`src/rtl/adc_dual_capture_pkg.sv`:
```
// Shared types and constants for the dual-channel ADC capture block.
package adc_dual_capture_pkg;

    typedef enum logic [1:0] {
        ST_IDLE    = 2'd0,
        ST_CAPTURE = 2'd1,
        ST_DRAIN   = 2'd2
    } cap_state_t;

    localparam int unsigned SEXT_W  = 16;
    localparam int unsigned CH1_LSB = 0;
    localparam int unsigned CH2_LSB = 16;
    localparam int unsigned TDATA_W = 32;
    localparam int unsigned FIFO_W  = TDATA_W + 1;

endpackage

```
`src/rtl/adc_dual_capture_fifo.sv`:
```
// Synchronous first-word-fall-through FIFO; DEPTH must be a power of two >= 2.
module adc_dual_capture_fifo #(
    parameter int unsigned WIDTH = 33,
    parameter int unsigned DEPTH = 4
) (
    input  logic             clk,
    input  logic             rst_n,
    input  logic             flush,
    input  logic             wr_en,
    input  logic [WIDTH-1:0] wr_data,
    input  logic             rd_en,
    output logic [WIDTH-1:0] rd_data,
    output logic             full,
    output logic             empty
);

    localparam int unsigned AW = $clog2(DEPTH);

    logic [WIDTH-1:0] mem [DEPTH];
    logic [AW:0]      wr_ptr;
    logic [AW:0]      rd_ptr;
    logic             do_wr;
    logic             do_rd;

    // Extra pointer bit distinguishes full from empty when the indices match.
    assign empty   = (wr_ptr == rd_ptr);
    assign full    = (wr_ptr[AW] != rd_ptr[AW]) && (wr_ptr[AW-1:0] == rd_ptr[AW-1:0]);
    assign do_wr   = wr_en && !full;
    assign do_rd   = rd_en && !empty;
    assign rd_data = empty ? '0 : mem[rd_ptr[AW-1:0]];

    always_ff @(posedge clk) begin
        if (!rst_n || flush) begin
            wr_ptr <= '0;
            rd_ptr <= '0;
        end else begin
            if (do_wr) wr_ptr <= wr_ptr + (AW+1)'(1);
            if (do_rd) rd_ptr <= rd_ptr + (AW+1)'(1);
        end
    end

    always_ff @(posedge clk) begin
        if (do_wr) mem[wr_ptr[AW-1:0]] <= wr_data;
    end

endmodule

```
`src/rtl/adc_dual_capture.sv`:
```
// Dual-channel ADC capture to AXI-Stream with counted bursts and overflow tracking.
// Optional over-range detection: define ADC_DUAL_CAPTURE_OVR_DET_EN.
module adc_dual_capture
    import adc_dual_capture_pkg::*;
#(
    parameter int unsigned INT_ADC_DATA_WIDTH      = 14,
    parameter int unsigned INT_INVERT_IDATA        = 0,
    parameter int unsigned INT_IDATA_ENC_OFFSETBIN = 1,
    parameter int unsigned INT_FIFO_DEPTH          = 4,
    parameter int unsigned INT_CNT_WIDTH           = 16
) (
    input  logic                          in_clk_adc,
    input  logic                          in_rst_n,
    input  logic [INT_ADC_DATA_WIDTH-1:0] in_adc_data_ch1,
    input  logic [INT_ADC_DATA_WIDTH-1:0] in_adc_data_ch2,
    input  logic                          in_start,
    input  logic                          in_abort,
    input  logic [INT_CNT_WIDTH-1:0]      in_sample_count,
    output logic [TDATA_W-1:0]            out_m_axis_tdata,
    output logic                          out_m_axis_tvalid,
    output logic                          out_m_axis_tlast,
    input  logic                          in_m_axis_tready,
    output logic                          out_busy,
    output logic                          out_done,
    output logic                          out_overflow
`ifdef ADC_DUAL_CAPTURE_OVR_DET_EN
   ,output logic                          out_ovr_ch1,
    output logic                          out_ovr_ch2,
    output logic [INT_CNT_WIDTH-1:0]      out_ovr_cnt
`endif
);

    localparam int unsigned W = INT_ADC_DATA_WIDTH;

    function automatic logic [W-1:0] conv_sample(input logic [W-1:0] raw);
        logic [W-1:0] c;
        c = raw;
        if (INT_IDATA_ENC_OFFSETBIN != 0) begin
            if (INT_INVERT_IDATA != 0) c[W-2:0] = ~raw[W-2:0];
            else                       c[W-1]   = ~raw[W-1];
        end else if (INT_INVERT_IDATA != 0) begin
            c = ~raw;
        end
        return c;
    endfunction

    function automatic logic [SEXT_W-1:0] sext(input logic signed [W-1:0] v);
        return SEXT_W'(v);
    endfunction

    cap_state_t                 state;
    logic [INT_CNT_WIDTH-1:0]   remaining;
    logic [W-1:0]               s1_ch1;
    logic [W-1:0]               s1_ch2;
    logic                       s1_vld;
    logic                       s1_last;
    logic [W-1:0]               c1;
    logic [W-1:0]               c2;
    logic [TDATA_W-1:0]         s2_word;
    logic                       s2_vld;
    logic                       s2_last;
    logic                       lw_vld;
    logic [TDATA_W-1:0]         lw_word;
    logic                       abort_act;
    logic                       fifo_wr;
    logic [FIFO_W-1:0]          fifo_din;
    logic [FIFO_W-1:0]          fifo_dout;
    logic                       fifo_full;
    logic                       fifo_empty;
    logic                       lw_park;
    logic                       wr_drop;

    assign c1        = conv_sample(s1_ch1);
    assign c2        = conv_sample(s1_ch2);
    assign abort_act = in_abort && (state != ST_IDLE);

    // The parked last word has priority; it can only exist once all capture writes are done.
    always_comb begin
        fifo_wr  = 1'b0;
        fifo_din = {s2_last, s2_word};
        lw_park  = 1'b0;
        wr_drop  = 1'b0;
        if (!abort_act) begin
            if (lw_vld) begin
                fifo_din = {1'b1, lw_word};
                fifo_wr  = !fifo_full;
            end else if (s2_vld) begin
                if (!fifo_full)   fifo_wr = 1'b1;
                else if (s2_last) lw_park = 1'b1;
                else              wr_drop = 1'b1;
            end
        end
    end

    adc_dual_capture_fifo #(
        .WIDTH (FIFO_W),
        .DEPTH (INT_FIFO_DEPTH)
    ) u_fifo (
        .clk     (in_clk_adc),
        .rst_n   (in_rst_n),
        .flush   (abort_act),
        .wr_en   (fifo_wr),
        .wr_data (fifo_din),
        .rd_en   (in_m_axis_tready),
        .rd_data (fifo_dout),
        .full    (fifo_full),
        .empty   (fifo_empty)
    );

    assign out_m_axis_tdata  = fifo_dout[TDATA_W-1:0];
    assign out_m_axis_tlast  = fifo_dout[TDATA_W];
    assign out_m_axis_tvalid = !fifo_empty;

    always_ff @(posedge in_clk_adc) begin
        if (!in_rst_n) begin
            state        <= ST_IDLE;
            remaining    <= '0;
            s1_ch1       <= '0;
            s1_ch2       <= '0;
            s1_vld       <= 1'b0;
            s1_last      <= 1'b0;
            s2_word      <= '0;
            s2_vld       <= 1'b0;
            s2_last      <= 1'b0;
            lw_vld       <= 1'b0;
            lw_word      <= '0;
            out_busy     <= 1'b0;
            out_done     <= 1'b0;
            out_overflow <= 1'b0;
        end else begin
            s1_ch1                       <= in_adc_data_ch1;
            s1_ch2                       <= in_adc_data_ch2;
            s2_word[CH1_LSB +: SEXT_W]   <= sext(c1);
            s2_word[CH2_LSB +: SEXT_W]   <= sext(c2);
            s1_vld                       <= 1'b0;
            s1_last                      <= 1'b0;
            s2_vld                       <= s1_vld && !abort_act;
            s2_last                      <= s1_last;
            out_done                     <= 1'b0;

            if (abort_act)               lw_vld <= 1'b0;
            else if (lw_park) begin
                lw_vld  <= 1'b1;
                lw_word <= s2_word;
            end else if (lw_vld && !fifo_full) lw_vld <= 1'b0;

            if (wr_drop) out_overflow <= 1'b1;

            // The counter tags samples at the input; the state leaves CAPTURE when the tag reaches the FIFO.
            case (state)
                ST_IDLE: begin
                    if (in_start && !in_abort) begin
                        if (in_sample_count != '0) begin
                            state        <= ST_CAPTURE;
                            remaining    <= in_sample_count;
                            out_overflow <= 1'b0;
                            out_busy     <= 1'b1;
                        end else begin
                            out_done <= 1'b1;
                        end
                    end
                end
                ST_CAPTURE: begin
                    if (abort_act) begin
                        state     <= ST_IDLE;
                        remaining <= '0;
                        out_busy  <= 1'b0;
                    end else begin
                        if (remaining != '0) begin
                            s1_vld    <= 1'b1;
                            s1_last   <= (remaining == INT_CNT_WIDTH'(1));
                            remaining <= remaining - INT_CNT_WIDTH'(1);
                        end
                        if (s2_vld && s2_last) state <= ST_DRAIN;
                    end
                end
                ST_DRAIN: begin
                    if (abort_act) begin
                        state    <= ST_IDLE;
                        out_busy <= 1'b0;
                    end else if (fifo_empty && !lw_vld) begin
                        state    <= ST_IDLE;
                        out_busy <= 1'b0;
                        out_done <= 1'b1;
                    end
                end
                default: begin
                    state    <= ST_IDLE;
                    out_busy <= 1'b0;
                end
            endcase
        end
    end

`ifdef ADC_DUAL_CAPTURE_OVR_DET_EN
    localparam logic [W-1:0] POS_FS = {1'b0, {(W-1){1'b1}}};
    localparam logic [W-1:0] NEG_FS = {1'b1, {(W-1){1'b0}}};

    // Flags load on the same edge as s2_word, so they describe the pair in stage 2.
    always_ff @(posedge in_clk_adc) begin
        if (!in_rst_n) begin
            out_ovr_ch1 <= 1'b0;
            out_ovr_ch2 <= 1'b0;
            out_ovr_cnt <= '0;
        end else begin
            out_ovr_ch1 <= (c1 == POS_FS) || (c1 == NEG_FS);
            out_ovr_ch2 <= (c2 == POS_FS) || (c2 == NEG_FS);
            if (state == ST_IDLE && in_start && !in_abort)
                out_ovr_cnt <= '0;
            else if (s2_vld && (out_ovr_ch1 || out_ovr_ch2) && out_ovr_cnt != '1)
                out_ovr_cnt <= out_ovr_cnt + INT_CNT_WIDTH'(1);
        end
    end
`endif

endmodule

```
`config.mk`:
```
export PLATFORM = asap7
export DESIGN_NAME = adc_dual_capture
export DESIGN_NICKNAME = d
export VERILOG_FILES = /design/src/rtl/adc_dual_capture_pkg.sv /design/src/rtl/adc_dual_capture_fifo.sv /design/src/rtl/adc_dual_capture.sv
export SDC_FILE = /design/constraint.sdc
export NUM_CORES = 1
export LEC_CHECK = 0
export BUFFER_PORTS_ARGS = -buffer_cell BUFx2_ASAP7_75t_R
export CORE_MARGIN = 1.2
export CORE_UTILIZATION = 50
export CORNER = BC
export CTS_CLUSTER_SIZE = 8
export DETAILED_ROUTE_END_ITERATION = 8
export GPL_ROUTABILITY_DRIVEN = 0
export PLACE_DENSITY = 0.74
export SKIP_LAST_GASP = 1
export SYNTH_ARGS = -nofsm -noshare
export SYNTH_HDL_FRONTEND = slang
export SYNTH_SLANG_ARGS = --single-unit
```
`constraint.sdc`:
```
# times in ps, capacitances in fF
create_clock -name in_clk_adc -period 480 [get_ports in_clk_adc]
set_input_delay 144 -clock in_clk_adc [delete_from_list [all_inputs] [get_ports in_clk_adc]]
set_output_delay 144 -clock in_clk_adc [all_outputs]
set_load 0.5 [all_outputs]
```
After elaboration in Yosys (flattened, before gate mapping)

Memories as Yosys holds them, arrays and structs flattened. A register that Yosys moved wholly into a read port is not among the register bits.
Index checks and enable logic that the tools add are counted.

Output and inout bits: 37
Memory bits (writable): 132
Input port bits: 49
Logic and storage cells: 118
Flip-flop bits (word level): 120
Memories: 1

Memory list:

| name       | words | width | rd ports | clocked after memory_dff | write ports | RTL line                    | source |
|---|---|---|---|---|---|---|---|
| u_fifo.mem | 4     | 33    | 1        | 1                        | 1           | adc_dual_capture_fifo.sv:19 | `logic [WIDTH-1:0] mem [DEPTH];` |

Add/subtract/negate cells: 3
Reductions and logical operators: 29
Equal/unequal tests: 12
Multiplexer cells: 51
Bitwise logic cells: 6

Operators with widths:

| operator                                            | count |
|---|---|
| 2-to-1 mux 33 bit                                   | 3 |
| 2-to-1 mux 16 bit                                   | 4 |
| 2-to-1 mux 1 bit                                    | 32 |
| case mux 16 bit (2 select lines)                    | 1 |
| nonzero test 16 bit                                 | 2 |
| == test 16 x 1 -> 1 bit (second input constant)     | 1 |
| 2-to-1 mux 2 bit                                    | 8 |
| subtractor 16 x 1 -> 16 bit (second input constant) | 1 |
| AND reduction 4 bit                                 | 3 |
| logical AND 1 bit                                   | 9 |
| != test 3 bit (second input constant)               | 3 |
| adder 3 x 1 -> 3 bit (second input constant)        | 2 |
| logical NOT 1 bit                                   | 6 |
| != test 2 bit (second input constant)               | 3 |
| inverter 1 bit                                      | 6 |
| case mux 2 bit (3 select lines)                     | 1 |
| nonzero test 2 bit                                  | 3 |
| OR reduction 4 bit                                  | 1 |
| == test 3 bit                                       | 1 |
| case mux 1 bit (3 select lines)                     | 1 |
| OR reduction 3 bit                                  | 1 |
| == test 2 x 1 -> 1 bit (second input constant)      | 1 |
| == test 2 bit                                       | 1 |
| == test 2 bit (second input constant)               | 1 |
| 6 further kinds                                     | 6 |

Depth between registers and ports, before layout

Gate-level depths: netlist of the first run.

Depth in word-level cells: 10
Depth in mapped cells: 8

Cells and area by module

Synthesis of the first run repeated with hierarchy kept, for this count alone.

Cell total of the unflattened synthesis: 1290
Area, all modules: 167.320 µm²

By module, submodules not included:

| module                | seq. area each (µm²) | area each (µm²) | times used | cells an instance |
|---|---|---|---|---|
| adc_dual_capture_fifo | 40.824               | 98.721          | 1          | 788 |
| adc_dual_capture      | 32.076               | 68.599          | 1          | 502 |

Least setup slack after synthesis of the first run

OpenSTA, ideal clock, no wires.

Path type: in2reg
Start: input in_sample_count[8]
End: register remaining[12]
Data required time: 464.8 ps
Library setup time: 15.2 ps
Path buffers: 2
Arrival time: 295.3 ps
Path slack: 169.5 ps
Stages on the path: 7
Cells stage by stage: OR4x1 OR5x1 OA211x2 BUFx6f NAND2x2 BUFx6f OA211x2

Cells in the longest elaborated chain, start to end: 3

RTL lines:

| item                          | RTL line                | source |
|---|---|---|
| from (decl)                   | adc_dual_capture.sv:18  | `input logic [INT_CNT_WIDTH-1:0] in_sample_count,` |
| nonzero test 16 bit           | adc_dual_capture.sv:153 | `if (in_sample_count != '0) begin` |
| != test 2 bit (no line)       | -                       |  |
| AND reduction 4 bit (no line) | -                       |  |
| to (signal assigned)          | adc_dual_capture.sv:155 | `remaining <= in_sample_count;` |
| to (signal assigned)          | adc_dual_capture.sv:172 | `remaining <= remaining - INT_CNT_WIDTH'(1);` |
| to (decl)                     | adc_dual_capture.sv:52  | `logic [INT_CNT_WIDTH-1:0] remaining;` |

Every way passes these cells.
A chain may end at the register's enable or synchronous reset.

==> flow_summary.json, run 1 <==
{
  "outcome": "complete, no violations",
  "drv_slew": 0,
  "crit_path_end_kind": "primary output",
  "required_ps": 336,
  "antennaDiodeCount": 0,
  "hold_violations": 0,
  "cts_resized": 0,
  "yosysWarnings": 1,
  "overflow": 0,
  "syn_nets": 1186,
  "worstPathMaxFanout": 49,
  "worst_slew_pin_slew_ps": 188,
  "synth.ff_latch_count": 234,
  "drc": 0,
  "critPathKind": "reg -> out",
  "first_iter_violations": 298,
  "power_density_mw_per_mm2": 10600,
  "synth_cells": 1137,
  "synth_area_leader_cell": "DFFHQNx1",
  "vias_per_cell": 7.05,
  "crit_chain": "BUFx6f -> OA211x2 -> OA21x2 -> BUFx2",
  "critPathTopFamily": "flip-flops",
  "rsz0062_at_grt": "false",
  "die-area_um2": 390,
  "final_common_cell": "NAND2x1",
  "synth_area_um2": 151,
  "worstPathArrival_ps": 288,
  "period_minus_slack_ps": 432,
  "grt_pass1_wl_um": 4000,
  "core-area_um2": 294,
  "clk_latency_ps": 68,
  "max_stage_delay_ps": 86,
  "dpl.hpwl_um": 1620,
  "slew-limit-headroom_pct": 41.2,
  "wire_per_inst_um": 1.89,
  "antenna_left": 0,
  "startpoint_type": "register",
  "p_leak_nw": 108,
  "fmax_mhz": 2310,
  "htree_num_levels": 2,
  "cts.sinks": 234,
  "final_area_um2": 161,
  "grt_use_total_pct": 7.64,
  "peakVddDrop_mv": 3.15,
  "rows": 63,
  "finalCritPeriodShare_pct": 90.0,
  "grt_max_degree": 81,
  "clk_pin_slew_worst_paths_ps": 10,
  "drive_above_1_share_pct": 40.3,
  "layout.nets": 1233,
  "ctsHoldBuffers": 0,
  "skew_ps": 4.14,
  "drv_cap": 0,
  "die_x_um": 19.8,
  "start_util_pct": 51.3,
  "port-buffer-count": 85,
  "vias": 9249,
  "first_global_vias": 8283,
  "layout_common_cells": "NAND2x1, DFFHQNx1, OA21x2, INVx1, OA211x2",
  "io_pins": 86,
  "cts_tree": "done",
  "synth.distinct_cells": 35,
  "die_h_um": 19.8,
  "synth-seq-area-share_pct": 45.3,
  "wirelength_um": 2480,
  "synth_area_leaders": "DFFHQNx1, NAND2x1, OA21x2, OA211x2, INVx1",
  "netlist.area_leader.share_pct": 45.3,
  "fin_tns_setup_ps": 0,
  "hp-class": "reg -> reg",
  "cts_setup_buffers": 0,
  "cp.buffers_inverters": 2,
  "numCtsBuffers": 35,
  "clock_path_buffers": 3,
  "synth.avg_cell_area_um2": 0.133,
  "placed_area_um2": 155,
  "slowest_stage": "DFFHQNx2",
  "setup-violations-final": 0,
  "area_growth_pct": 6.94,
  "first_pass_iters": 4,
  "root_buffer": "BUFx4"
}
[logic make-up (layout without fill, tap and decap cells)]
family | after synthesis | count (layout) | share of synthesized area [%]
AO/OA/AOI/OAI | 324 | 324 | 23.2
flip-flops | 234 | 234 | 45.3
AND/OR/NAND/NOR | 362 | 362 | 21.8
buffers and inverters | 201 | 250 | 8.05
XOR/XNOR | 16 | 16 | 1.71
[synth_stat cells]
| cell type | count |
|---|---|
| AOI21x1 | 4 |
| OAI22x1 | 1 |
| BUFx3 | 19 |
| BUFx4f | 1 |
| NAND2x2 | 2 |
| AOI221x1 | 1 |
| OA21x2 | 181 |
| AO22x1 | 10 |
| BUFx2 | 59 |
| OA33x2 | 1 |
| OR4x1 | 9 |
| OA211x2 | 96 |
| OR5x1 | 1 |
| NAND2x1 | 236 |
| OR2x2 | 2 |
| INVx1 | 115 |
| XOR2x2 | 2 |
| NAND3x2 | 1 |
| DFFHQNx1 | 234 |
| AND5x1 | 2 |
| AND4x1 | 17 |
| AND2x2 | 38 |
| NAND3x1 | 3 |
| AO21x1 | 20 |
| AND3x1 | 13 |
| AO32x1 | 5 |
| XNOR2x2 | 13 |
| AOI211x1 | 1 |
| OAI21x1 | 3 |
| BUFx6f | 7 |
| XNOR2x1 | 1 |
| AND3x4 | 1 |
| NOR2x1 | 34 |
| AOI22x1 | 1 |
| OR3x1 | 3 |
[metal layers]
| metal | vias to the layer above | wire length [µm] | part of all wire [%] | GRT usage, % |
|---|---|---|---|---|
| M7 | - | 0 | 0 | 0 |
| M6 | 0 | 0 | 0 | 0 |
| M5 | 2 | 84 | 3.4 | 1.96 |
| M4 | 87 | 247 | 10 | 2.48 |
| M3 | 453 | 1050 | 43 | 13.6 |
| M2 | 4876 | 1090 | 44 | 19.6 |
| M1 | 3831 | - | - | - |
[worst reg2reg max path: cells and delay by family, from the launching register on]
| family | cells | stage delay [ps] |
|---|---|---|
| AO/OA/AOI/OAI | 2 | 51 |
| buffers and inverters | 1 | 40 |
| flip-flops | 1 | 59 |
| AND/OR/NAND/NOR | 3 | 120 |
[worst paths after layout]
| path | depth (start not counted) | end | slack, ps | startpoint |
|---|---|---|---|---|
| max | 4 | out_m_axis_tdata[16] | 48 | register |
| min | 1 | s2_word[3] | 32 | s1_ch1[3] |
| max reg2reg | 6 | u_fifo.mem[0][26] | 199 | state[1] |
| min reg2reg | 1 | s2_word[3] | 32 | s1_ch1[3] |
[per-stage QoR]
step | total power, W | hold slack [ps] | util, % | cells | worst slack, ps
after floorplan | 0.00111 | 32.8 | - | 1137 | 169
after global placement | 0.00114 | 33.0 | 52.7 | 1273 | 122
after detailed placement | 0.00114 | 33.1 | 52.7 | 1273 | 122
after CTS | 0.00171 | 32.0 | 54.8 | 1312 | 51.9
after global routing | 0.00174 | 32.4 | 54.8 | 1312 | 40.2
final | 0.00170 | 32.0 | 54.8 | 1312 | 48.0
[cell type report]
type                       instances  area (µm²)
fill                            1469         133
multi-input combinational        702        70.4
sequential                       234        68.2
timing repair buffer              96        7.51
clock buffer                      38        6.18
inverter                         115        5.03
tap                              126        3.67
clock inverter                     1       0.102
[registers in the layout, summed over array words and instances, names as in the netlist, named ones only]
name	cells
lw_vld	1
s1_last	1
out_overflow	1
u_fifo.mem	116
s1_vld	1
lw_word	28
s2_word	28
state	2
out_done	1
u_fifo.wr_ptr	3
s1_ch2	14
s1_ch1	14
u_fifo.rd_ptr	3
s2_last	1
out_busy	1
remaining	16
s2_vld	1
[where the power goes]
part / internal (W) / switching (W) / total (W)
sequential: 0.000823 / 0.0000468 / 0.000869
clock: 0.000328 / 0.000250 / 0.000578
combinational: 0.000160 / 0.0000929 / 0.000253
total: 0.00131 / 0.000390 / 0.00170
No activity file was read; power rests on OpenSTA's default activity.
==> run 2: changes to the inputs <==
CELL_PAD_IN_SITES_DETAIL_PLACEMENT = 0   (was unset)
CELL_PAD_IN_SITES_GLOBAL_PLACEMENT = 1   (was unset)
PLACE_DENSITY = 0.88   (was 0.74)
==> run 2 against run 1 <==
Sequential share of layout area grew 0.073 points. Power shrank 0.91%. Register-to-register slack is essentially flat. Critical path type unchanged. First-iteration DRC count shrank 43%. Largest cell class unchanged. Non-clock buffer count shrank 1. Flip-flop and latch count is the same. Routed wire length shrank 1.4%. Critical path depth is the same. Hold slack is essentially flat. Clock skew grew 0.80 ps.
==> flow_summary.json, run 2 (synthesis results as in run 1) <==
{
  "m2_usage_pct": 20.0,
  "critPathKind": "reg -> out",
  "port-buffer-count": 85,
  "vias": 9212,
  "wirelength_um": 2440,
  "slew-limit-headroom_pct": 23.4,
  "die_x_um": 19.8,
  "root_buffer": "BUFx4",
  "hold_violations": 0,
  "first_iter_violations": 169,
  "first_pass_iters": 4,
  "start_util_pct": 51.3,
  "finalWorstSetupSlack_ps": 26.6,
  "grt_use_m4_pct": 2.28,
  "finalCritPeriodShare_pct": 94.5,
  "required_ps": 336,
  "crit_path_end_kind": "primary output",
  "clk_latency_ps": 68,
  "drv_slew": 0,
  "die_h_um": 19.8,
  "critPathTopFamily": "compound AO/OA/AOI/OAI gates",
  "layout.nets": 1232,
  "cp.depth": 4,
  "cp.buffers_inverters": 2,
  "grt_pass1_wl_um": 3930,
  "rr_worst_depth": 6,
  "skew_ps": 4.94,
  "fin_tns_setup_ps": 0,
  "antennaDiodeCount": 0,
  "first_global_vias": 8138,
  "top_usage_layer": "M2",
  "dp_cells": 1272,
  "rows": 63,
  "ff2ff_setup_slack_ps": 199,
  "worstPathMaxFanout": 116,
  "grt_max_degree": 117,
  "slowest_stage": "OA211x2",
  "core-area_um2": 294,
  "clock_path_buffers": 3,
  "clk_pin_slew_worst_paths_ps": 10,
  "placed_area_um2": 155,
  "vias_per_cell": 7.02,
  "area_growth_pct": 6.75,
  "worstReg2RegStart": "state[1]",
  "startpoint_type": "register",
  "worst_slew_pin_slew_ps": 245,
  "hp-class": "reg -> reg",
  "crit_path_end": "out_m_axis_tdata[17]",
  "antenna_left": 0,
  "io_pins": 86,
  "outcome": "complete, no violations",
  "drv_cap": 0,
  "pre_cts_ws_ps": 119,
  "worstPathArrival_ps": 309,
  "final_area_um2": 161,
  "overflow": 0,
  "final_cells": 1312,
  "largest_reg_flops": 116,
  "rsz0062_at_grt": "false",
  "dpl.hpwl_um": 1610,
  "cts_tree": "done",
  "period_minus_slack_ps": 453,
  "htree_num_levels": 2,
  "cts_setup_buffers": 0,
  "m3_usage_pct": 12.7,
  "ctsHoldBuffers": 0,
  "final_common_cell": "NAND2x1",
  "numCtsBuffers": 35,
  "worst_r2r_endpoint": "u_fifo.mem[3][9]",
  "crit_chain": "BUFx6f -> OA211x2 -> OA21x2 -> BUFx2",
  "drc": 0,
  "layout_common_cells": "NAND2x1, DFFHQNx1, OA21x2, INVx1, OA211x2",
  "die-area_um2": 390,
  "peakVddDrop_mv": 3.47,
  "cts_resized": 0,
  "wire_per_inst_um": 1.86,
  "p_leak_nw": 107,
  "power_density_mw_per_mm2": 10500,
  "setup-violations-final": 0,
  "fmax_mhz": 2210,
  "max_stage_delay_ps": 62,
  "power.total_w": 0.00169,
  "drive_above_1_share_pct": 40.3,
  "grt_use_total_pct": 7.50,
  "cts.sinks": 234
}
run 2: changes by cell type in the layout (fill, tap and decap cells not counted), sizes merged:
cell / change
BUF: -3
INV: +3
run 2: how the worst min path moves through the flow:
stage                    from     endpoint  slack, ps  cells after the start
global route        s1_ch1[7]   s2_word[7]         33                      1
finish              s1_ch1[7]   s2_word[7]         32                      1
global placement    s1_ch2[9]  s2_word[25]         33                      1
detailed placement  s1_ch2[6]  s2_word[22]         33                      1
floorplan           s1_ch1[0]   s2_word[0]         33                      1
CTS                 s1_ch2[9]  s2_word[25]         32                      1
run 2: per-layer routing:
metal  share of wire [%]  wire (µm)
M2                    46       1130
M3                    41       1000
M4                   9.1        223
M6                     0          0
M5                   3.7         90
M7                     0          0
run 2: where the power goes:
part | internal, W | switching (W) | leakage [nW] | total, W
clock | 0.000313 | 0.000251 | 5.22 | 0.000563
combinational | 0.000160 | 0.0000931 | 64.2 | 0.000253
sequential | 0.000823 | 0.0000460 | 37.9 | 0.000869
run 2: cell type report:
cell class                 instances  area, µm²
clock inverter                     4      0.321
multi-input combinational        702       70.4
fill                            1508        133
tap                              126       3.67
sequential                       234       68.2
inverter                         115       5.03
timing repair buffer              95       7.36
clock buffer                      36       5.83
run 2: per-stage QoR:
step / utilization, % / hold slack, ps
floorplan: - / 32.8
global placement: 52.6 / 33.0
detailed placement: 52.6 / 33.1
CTS: 54.7 / 32.1
global route: 54.7 / 33.2
finish: 54.7 / 32.0
